## config.mk

```make
export PLATFORM = ihp-sg13g2
export DESIGN_NAME = instr_fetch_flat
export DESIGN_NICKNAME = d
export VERILOG_FILES = /design/src/rtl/instr_fetch_if.sv /design/src/rtl/instr_fetch.sv /design/src/flat_wrapper.sv
export SDC_FILE = /design/constraint.sdc
export NUM_CORES = 1
export LEC_CHECK = 0
export CAP_MARGIN = 20
export CORE_AREA = 20 20 197 200
export CTS_BUF_LIST = sg13g2_buf_8
export DETAILED_ROUTE_END_ITERATION = 8
export DIE_AREA = 0 0 217 220
export DONT_BUFFER_PORTS = 1
export PLACE_DENSITY = 0.79
export SLEW_MARGIN = 30
export SYNTH_ARGS = -nofsm -noshare
export SYNTH_HDL_FRONTEND = slang
export SYNTH_SLANG_ARGS = --single-unit
```

## constraint.sdc

```tcl
create_clock -name clk -period 1.42 [get_ports clk]
set_input_delay 0.213 -clock clk [delete_from_list [all_inputs] [get_ports clk]]
set_output_delay 0.213 -clock clk [all_outputs]
set_load 0.03 [all_outputs]
```

## src/rtl/instr_fetch_if.sv

```systemverilog
// Fetch-stage signal bundle: instruction-memory request/response, execute redirect and decoder handoff.
// The fetch unit uses the master modport; memory, execute and decoder together use the slave modport.
interface instr_fetch_if;
  logic        imem_req_valid;
  logic        imem_req_ready;
  logic [31:0] imem_addr;
  logic        imem_rsp_valid;
  logic [31:0] imem_rsp_data;
  logic        redirect_valid;
  logic [31:0] redirect_pc;
  logic        if_valid;
  logic        if_ready;
  logic [31:0] if_instr;
  logic [31:0] if_pc;
  logic [31:0] if_pc_plus4;

  modport master (
    output imem_req_valid, imem_addr, if_valid, if_instr, if_pc, if_pc_plus4,
    input  imem_req_ready, imem_rsp_valid, imem_rsp_data, redirect_valid, redirect_pc, if_ready
  );

  modport slave (
    input  imem_req_valid, imem_addr, if_valid, if_instr, if_pc, if_pc_plus4,
    output imem_req_ready, imem_rsp_valid, imem_rsp_data, redirect_valid, redirect_pc, if_ready
  );
endinterface

```

## src/rtl/instr_fetch.sv

```systemverilog
// Instruction fetch stage: owns the PC, issues credit-limited imem fetches, buffers words in a FIFO
// and flushes stale responses on redirect. Define IFETCH_BYPASS_EN to forward responses straight to decode.
module instr_fetch #(
  parameter logic [31:0] RESET_PC   = 32'h0000_0000,
  parameter int          FIFO_DEPTH = 2
) (
  input  logic          clk,
  input  logic          rst_n,
  instr_fetch_if.master fetchBus
);
  localparam int          PW      = (FIFO_DEPTH > 1) ? $clog2(FIFO_DEPTH) : 1;
  localparam int          CW      = PW + 1;
  localparam logic [31:0] NOP     = 32'h0000_0013;
  localparam logic [CW:0] DEPTH_W = (CW+1)'(FIFO_DEPTH);

  typedef enum logic [1:0] {BOOT, RUN, FLUSH} state_e;

  state_e        state_q, state_d;
  logic [31:0]   pc_q, pc_d;
  logic [CW-1:0] outstanding_q, outstanding_d;
  logic [CW-1:0] fifoCount_q, fifoCount_d;
  logic [PW-1:0] wrPtr_q, wrPtr_d;
  logic [PW-1:0] rdPtr_q, rdPtr_d;
  logic          reqValid_q, reqValid_d;
  logic [31:0]   instrMem_q [FIFO_DEPTH];
  logic [31:0]   pcMem_q    [FIFO_DEPTH];

  logic          reqFire;
  logic          rspFire;
  logic          redirTake;
  logic          bypassHit;
  logic          bypassTake;
  logic          push;
  logic          pop;
  logic [31:0]   rspPc;
  logic [31:0]   headInstr;
  logic [31:0]   headPc;
  logic [31:0]   outPc;
  logic [CW:0]   creditSum;

  // Outstanding requests in RUN are always consecutive words ending just below pc_q, so the
  // oldest one (the one now responding) sits outstanding_q words back.
  always_comb begin
    reqFire    = reqValid_q && fetchBus.imem_req_ready;
    rspFire    = fetchBus.imem_rsp_valid;
    redirTake  = fetchBus.redirect_valid && (state_q != BOOT);
    rspPc      = pc_q - {{(30-CW){1'b0}}, outstanding_q, 2'b00};
    headInstr  = instrMem_q[rdPtr_q];
    headPc     = pcMem_q[rdPtr_q];
`ifdef IFETCH_BYPASS_EN
    bypassHit  = (fifoCount_q == '0) && (state_q == RUN) && !redirTake && rspFire;
`else
    bypassHit  = 1'b0;
`endif
    bypassTake = bypassHit && fetchBus.if_ready;
    pop        = (fifoCount_q != '0) && fetchBus.if_ready;
    push       = (state_q == RUN) && rspFire && !redirTake && !bypassTake;

    state_d       = state_q;
    pc_d          = pc_q;
    outstanding_d = outstanding_q + CW'(reqFire) - CW'(rspFire);
    fifoCount_d   = fifoCount_q + CW'(push) - CW'(pop);
    wrPtr_d       = push ? wrPtr_q + PW'(1) : wrPtr_q;
    rdPtr_d       = pop  ? rdPtr_q + PW'(1) : rdPtr_q;

    case (state_q)
      BOOT:    state_d = RUN;
      RUN:     if (reqFire) pc_d = pc_q + 32'd4;
      FLUSH:   if (outstanding_d == '0) state_d = RUN;
      default: state_d = BOOT;
    endcase

    // Every request still in flight after a redirect belongs to the old path and must be drained.
    if (redirTake) begin
      pc_d        = {fetchBus.redirect_pc[31:2], 2'b00};
      fifoCount_d = '0;
      wrPtr_d     = '0;
      rdPtr_d     = '0;
      state_d     = (outstanding_d != '0) ? FLUSH : RUN;
    end

    creditSum  = {1'b0, fifoCount_d} + {1'b0, outstanding_d};
    reqValid_d = (state_d == RUN) && (creditSum < DEPTH_W);
  end

  always_ff @(posedge clk or negedge rst_n) begin
    if (!rst_n) begin
      state_q       <= BOOT;
      pc_q          <= RESET_PC;
      outstanding_q <= '0;
      fifoCount_q   <= '0;
      wrPtr_q       <= '0;
      rdPtr_q       <= '0;
      reqValid_q    <= 1'b0;
      for (int i = 0; i < FIFO_DEPTH; i++) begin
        instrMem_q[i] <= NOP;
        pcMem_q[i]    <= RESET_PC;
      end
    end else begin
      state_q       <= state_d;
      pc_q          <= pc_d;
      outstanding_q <= outstanding_d;
      fifoCount_q   <= fifoCount_d;
      wrPtr_q       <= wrPtr_d;
      rdPtr_q       <= rdPtr_d;
      reqValid_q    <= reqValid_d;
      if (push) begin
        instrMem_q[wrPtr_q] <= fetchBus.imem_rsp_data;
        pcMem_q[wrPtr_q]    <= rspPc;
      end
    end
  end

  assign outPc                  = bypassHit ? rspPc : headPc;
  assign fetchBus.imem_req_valid = reqValid_q;
  assign fetchBus.imem_addr      = pc_q;
  assign fetchBus.if_valid       = bypassHit || (fifoCount_q != '0);
  assign fetchBus.if_instr       = bypassHit ? fetchBus.imem_rsp_data : headInstr;
  assign fetchBus.if_pc          = outPc;
  assign fetchBus.if_pc_plus4    = outPc + 32'd4;
endmodule

```

## src/flat_wrapper.sv

```systemverilog
// flat-port wrapper written by rule: the top's interface ports become plain ports
module instr_fetch_flat 
#(
  parameter logic [31:0] RESET_PC   = 32'h0000_0000,
  parameter int          FIFO_DEPTH = 2
)
  (clk, rst_n, fetchBus_imem_req_valid, fetchBus_imem_addr, fetchBus_if_valid, fetchBus_if_instr, fetchBus_if_pc, fetchBus_if_pc_plus4, fetchBus_imem_req_ready, fetchBus_imem_rsp_valid, fetchBus_imem_rsp_data, fetchBus_redirect_valid, fetchBus_redirect_pc, fetchBus_if_ready);
  instr_fetch_if fetchBus_i ();
  input  logic clk;
  input  logic rst_n;
  output wire logic [$bits(fetchBus_i.imem_req_valid)-1:0] fetchBus_imem_req_valid;
  output wire logic [$bits(fetchBus_i.imem_addr)-1:0] fetchBus_imem_addr;
  output wire logic [$bits(fetchBus_i.if_valid)-1:0] fetchBus_if_valid;
  output wire logic [$bits(fetchBus_i.if_instr)-1:0] fetchBus_if_instr;
  output wire logic [$bits(fetchBus_i.if_pc)-1:0] fetchBus_if_pc;
  output wire logic [$bits(fetchBus_i.if_pc_plus4)-1:0] fetchBus_if_pc_plus4;
  input wire logic [$bits(fetchBus_i.imem_req_ready)-1:0] fetchBus_imem_req_ready;
  input wire logic [$bits(fetchBus_i.imem_rsp_valid)-1:0] fetchBus_imem_rsp_valid;
  input wire logic [$bits(fetchBus_i.imem_rsp_data)-1:0] fetchBus_imem_rsp_data;
  input wire logic [$bits(fetchBus_i.redirect_valid)-1:0] fetchBus_redirect_valid;
  input wire logic [$bits(fetchBus_i.redirect_pc)-1:0] fetchBus_redirect_pc;
  input wire logic [$bits(fetchBus_i.if_ready)-1:0] fetchBus_if_ready;
  assign fetchBus_imem_req_valid = fetchBus_i.imem_req_valid;
  assign fetchBus_imem_addr = fetchBus_i.imem_addr;
  assign fetchBus_if_valid = fetchBus_i.if_valid;
  assign fetchBus_if_instr = fetchBus_i.if_instr;
  assign fetchBus_if_pc = fetchBus_i.if_pc;
  assign fetchBus_if_pc_plus4 = fetchBus_i.if_pc_plus4;
  assign fetchBus_i.imem_req_ready = fetchBus_imem_req_ready;
  assign fetchBus_i.imem_rsp_valid = fetchBus_imem_rsp_valid;
  assign fetchBus_i.imem_rsp_data = fetchBus_imem_rsp_data;
  assign fetchBus_i.redirect_valid = fetchBus_redirect_valid;
  assign fetchBus_i.redirect_pc = fetchBus_redirect_pc;
  assign fetchBus_i.if_ready = fetchBus_if_ready;
  instr_fetch #(.RESET_PC(RESET_PC), .FIFO_DEPTH(FIFO_DEPTH)) u_core (.clk(clk), .rst_n(rst_n), .fetchBus(fetchBus_i));
endmodule
```

==> flow_summary_export.csv <==
group,metric,value,unit
timing,tns,-12.65,ns
grt,grt_pass1_vias,6932,
floorplanning,tap_cells,0,
power,p_total,23.9,mW
power,powerDensity,1200,mW/mm2
clock_tree,htreeDepth,5,
critical_path,end_kind,"primary output",
layout,regArea,0.00800,mm2
floorplanning,core,0.0307,mm2
clock_tree,clk_latency,0.31,ns
drt,drt_iter0_markers,404,
timing,fin_skew,0.0104,ns
clock_tree,cts_max_path_buffers,3,
timing,final-hold-violation-count,0,
drt,drc,0,
timing,setup_viol,33,
layout,area_growth,26.2,%
timing,grt_setup_unrepaired,"yes",
critical_path,crit_required,1.21,ns
layout,diodes,0,
floorplanning,die_y,220,um
yosys,synth_cell_types,35,
timing,drv_fanout,1,
floorplanning,dieWidth,217,um
layout,fin_util,0.647,
clock_tree,cts_tree,"built",
timing,min_period,2.04,ns
drt,antenna_left,0,
drt,dr.pass1.iters,5,
timing,post-route-period-util,1.43,
power,p_switching,7.91,mW
grt,grt_pass1_wl,50.8,mm
yosys,ys_top_cells_by_area,"dfrbpq_1, mux2_1, o21ai_1",
floorplanning,row_count,46,
drt,wl_per_cell,32.3,um
layout,drive_gt1_frac,0.223,
yosys,syn_avg_cell_area,18.0,um2
layout,fillers,1373,
yosys,yosysSeqAreaShare,0.507,
timing,slew_violations,0,
critical_path,crit_path_top_delay_cell,"dfrbpq_2",
grt,grt_max_degree,164,
clock_tree,cts_num_sinks,163,
timing,finalWorstSetupSlack,-0.616,ns
timing,max_freq,491,MHz
status,status,"finished, violations left",
yosys,synth_warnings,1,
yosys,synth_top_area_share,0.507,
power,comb_power_share,0.404,
critical_path,max_stage_delay,0.24,ns
power,switching_share,0.331,
drt,vias,7189,
layout,nNetsFinal,1203,
clock_tree,root_buffer,"buf_8",
timing,slew_headroom,0.870,
grt,grt_antenna_before_repair,0,
placement,place_hpwl,25.3,mm
critical_path,crit_path_max_fanout,7,
placement,portBuffers,0,
yosys,synth.cell_area,0.0158,mm2
critical_path,crit_chain,"buf_8 -> nand2b_2 -> o21ai_1 -> nand4_1 -> buf_4 -> nor3_2 -> nand4_1 -> xnor2_1 -> buf_8",
power,seqPwrFrac,0.430,
job,cap_violations,0,
power,irDropWorstVdd,0.0164,V
grt,track_usage,0.0930,
timing,worstMarginPinSlew,0.327,ns
critical_path,cp_data_arrival_time,1.82,ns
floorplanning,die_area,0.0477,mm2
yosys,synth_seq_cells,163,
timing,fin_hold_ws,0.0119,ns
clock_tree,cts_made_buffers,49,
min_path,hold_class,"in2reg",
floorplanning,ios,200,
placement,dp_cells,1003,
power,intPower,16.0,mW
drt,post_drt_via_cell_ratio,6.33,
drt,routed_wl,36.7,mm
critical_path,worst_setup_path_start_kind,"flip-flop",
power,leakagePower,861,nW
status,violations,"fanout limit, setup timing",
layout,mostFrequentLayoutCell,"dfrbpq_1",
layout,multiInputGateArea,0.00722,mm2
layout,final-instance-count-excl-fill,1135,
floorplanning,start_util,0.513,
critical_path,path_class,"reg2out",
power,clockPowerShare,0.165,
yosys,synth_cells,874,
layout,final_cell_mix,"dfrbpq_1, buf_1, nand2_1, o21ai_1, buf_8",
yosys,yosysTopAreaCell,"dfrbpq_1",
placement,gp_congestion,0.581,
grt,gr-total-overflow,0,
clock_tree,cts.clk_slew.worst_paths,0.03,ns
yosys,synth_flop_cell,"dfrbpq_1",
[timing repair]
action / CTS / global route
hold buffers: 22 / 10
pin swaps: 20 / 22
setup buffers: 20 / 34
setup endpoints to repair: 66 / 113
gates resized for setup: 81 / 101
hold endpoints to repair: 25 / 11
[cell usage after synthesis, types with 2 or more instances]
cell type and instances:
and4_1 6, nor3_1 10, xnor2_1 44, a21oi_1 22, nand4_1 15, or3_1 2, nor2_1 27, or4_1 2
xor2_1 34, buf_1 56, buf_4 2, dfrbpq_1 163, a21o_1 5, nand2b_1 13, o21ai_1 112, nand3_1 25
mux2_1 112, and2_1 15, buf_16 2, and3_1 7, nand2_1 131, nor2b_1 20, or2_1 2, inv_1 7
buf_2 23, nor4_1 6, nor4_2 3
[cells by family (layout without fill, tap and decap cells)]
kind of cell / after synthesis / in the layout / share of synthesized area
AND/OR/NAND/NOR: 287 / 287 / 0.158
flip-flops: 163 / 163 / 0.507
AO/OA/AOI/OAI: 142 / 142 / 0.0837
multiplexers: 112 / 112 / 0.129
buffers and inverters: 91 / 347 / 0.0505
XOR/XNOR: 78 / 78 / 0.0718
other: 1 / 6 / 0.000461
[path summary, 6_finish.rpt]
| kind | depth (start not counted) | slack (ns) | from | endpoint |
|---|---|---|---|---|
| min in group asynchronous | 0 | 0.03 | rst_n | u_core.state_q[1] |
| hold / removal | 2 | 0.01 | fetchBus_redirect_pc[6] | u_core.fetchBus.imem_addr[6] |
| max in group asynchronous | 0 | 1.29 | rst_n | u_core.pcMem_q[22] |
| setup reg to reg | 7 | 0.07 | u_core.fetchBus.imem_addr[2] | u_core.pcMem_q[56] |
| setup / recovery | 9 | -0.62 | u_core.rdPtr_q | fetchBus_if_pc_plus4[31] |
| hold reg to reg | 2 | 0.28 | u_core.instrMem_q[32] | u_core.instrMem_q[32] |
[metal layers]
layer	up-vias	routed length, um	GRT usage
Metal2	3370	20600	0.241
Metal3	188	14600	0.137
Metal4	0	1450	0.00729
Metal5	-	0	0
Metal1	3631	-	-
[registers in the layout (all words and copies together), names as in the netlist]
signal                          count
u_core.fetchBus.imem_addr          30
u_core.fetchBus.imem_req_valid      1
u_core.fifoCount_q                  2
u_core.instrMem_q                  64
u_core.outstanding_q                2
u_core.pcMem_q                     60
u_core.rdPtr_q                      1
u_core.state_q                      2
u_core.wrPtr_q                      1
[worst max-delay path: cells and delay by family (launching register included)]
kind	cells	cell delay (ns)
buf+inv	3	0.35
compound gates	1	0.14
xor+xnor	1	0.18
simple gates	4	0.59
flops	1	0.24
[area by class of cell]
type	instances	area share
repair buffers	287	0.170
tie cells	6	0.00219
clock inverters	4	0.00110
flip-flops and latches	163	0.402
clock buffers	49	0.0581
inverters	7	0.00256
multi-input cells	619	0.363
[power by group through the flow]
stage	logic [mW]	clock network (mW)	registers, mW
after floorplan	5.69	0	10.2
after global placement	8.16	0	10.1
after detailed placement	8.32	0	10.2
after CTS	8.91	3.94	10.2
after global routing	10.3	4.16	10.4
final	9.66	3.94	10.3
[metrics by stage]
| step | worst slack [ns] | instance area, um2 |
|---|---|---|
| after floorplan | -0.167 | 15900 |
| after global placement | -0.238 | 17000 |
| after detailed placement | -0.280 | 17000 |
| after CTS | -0.581 | 19000 |
| after global routing | -0.725 | 19900 |
| final | -0.616 | 19900 |
(Power assumes the default switching activity.)
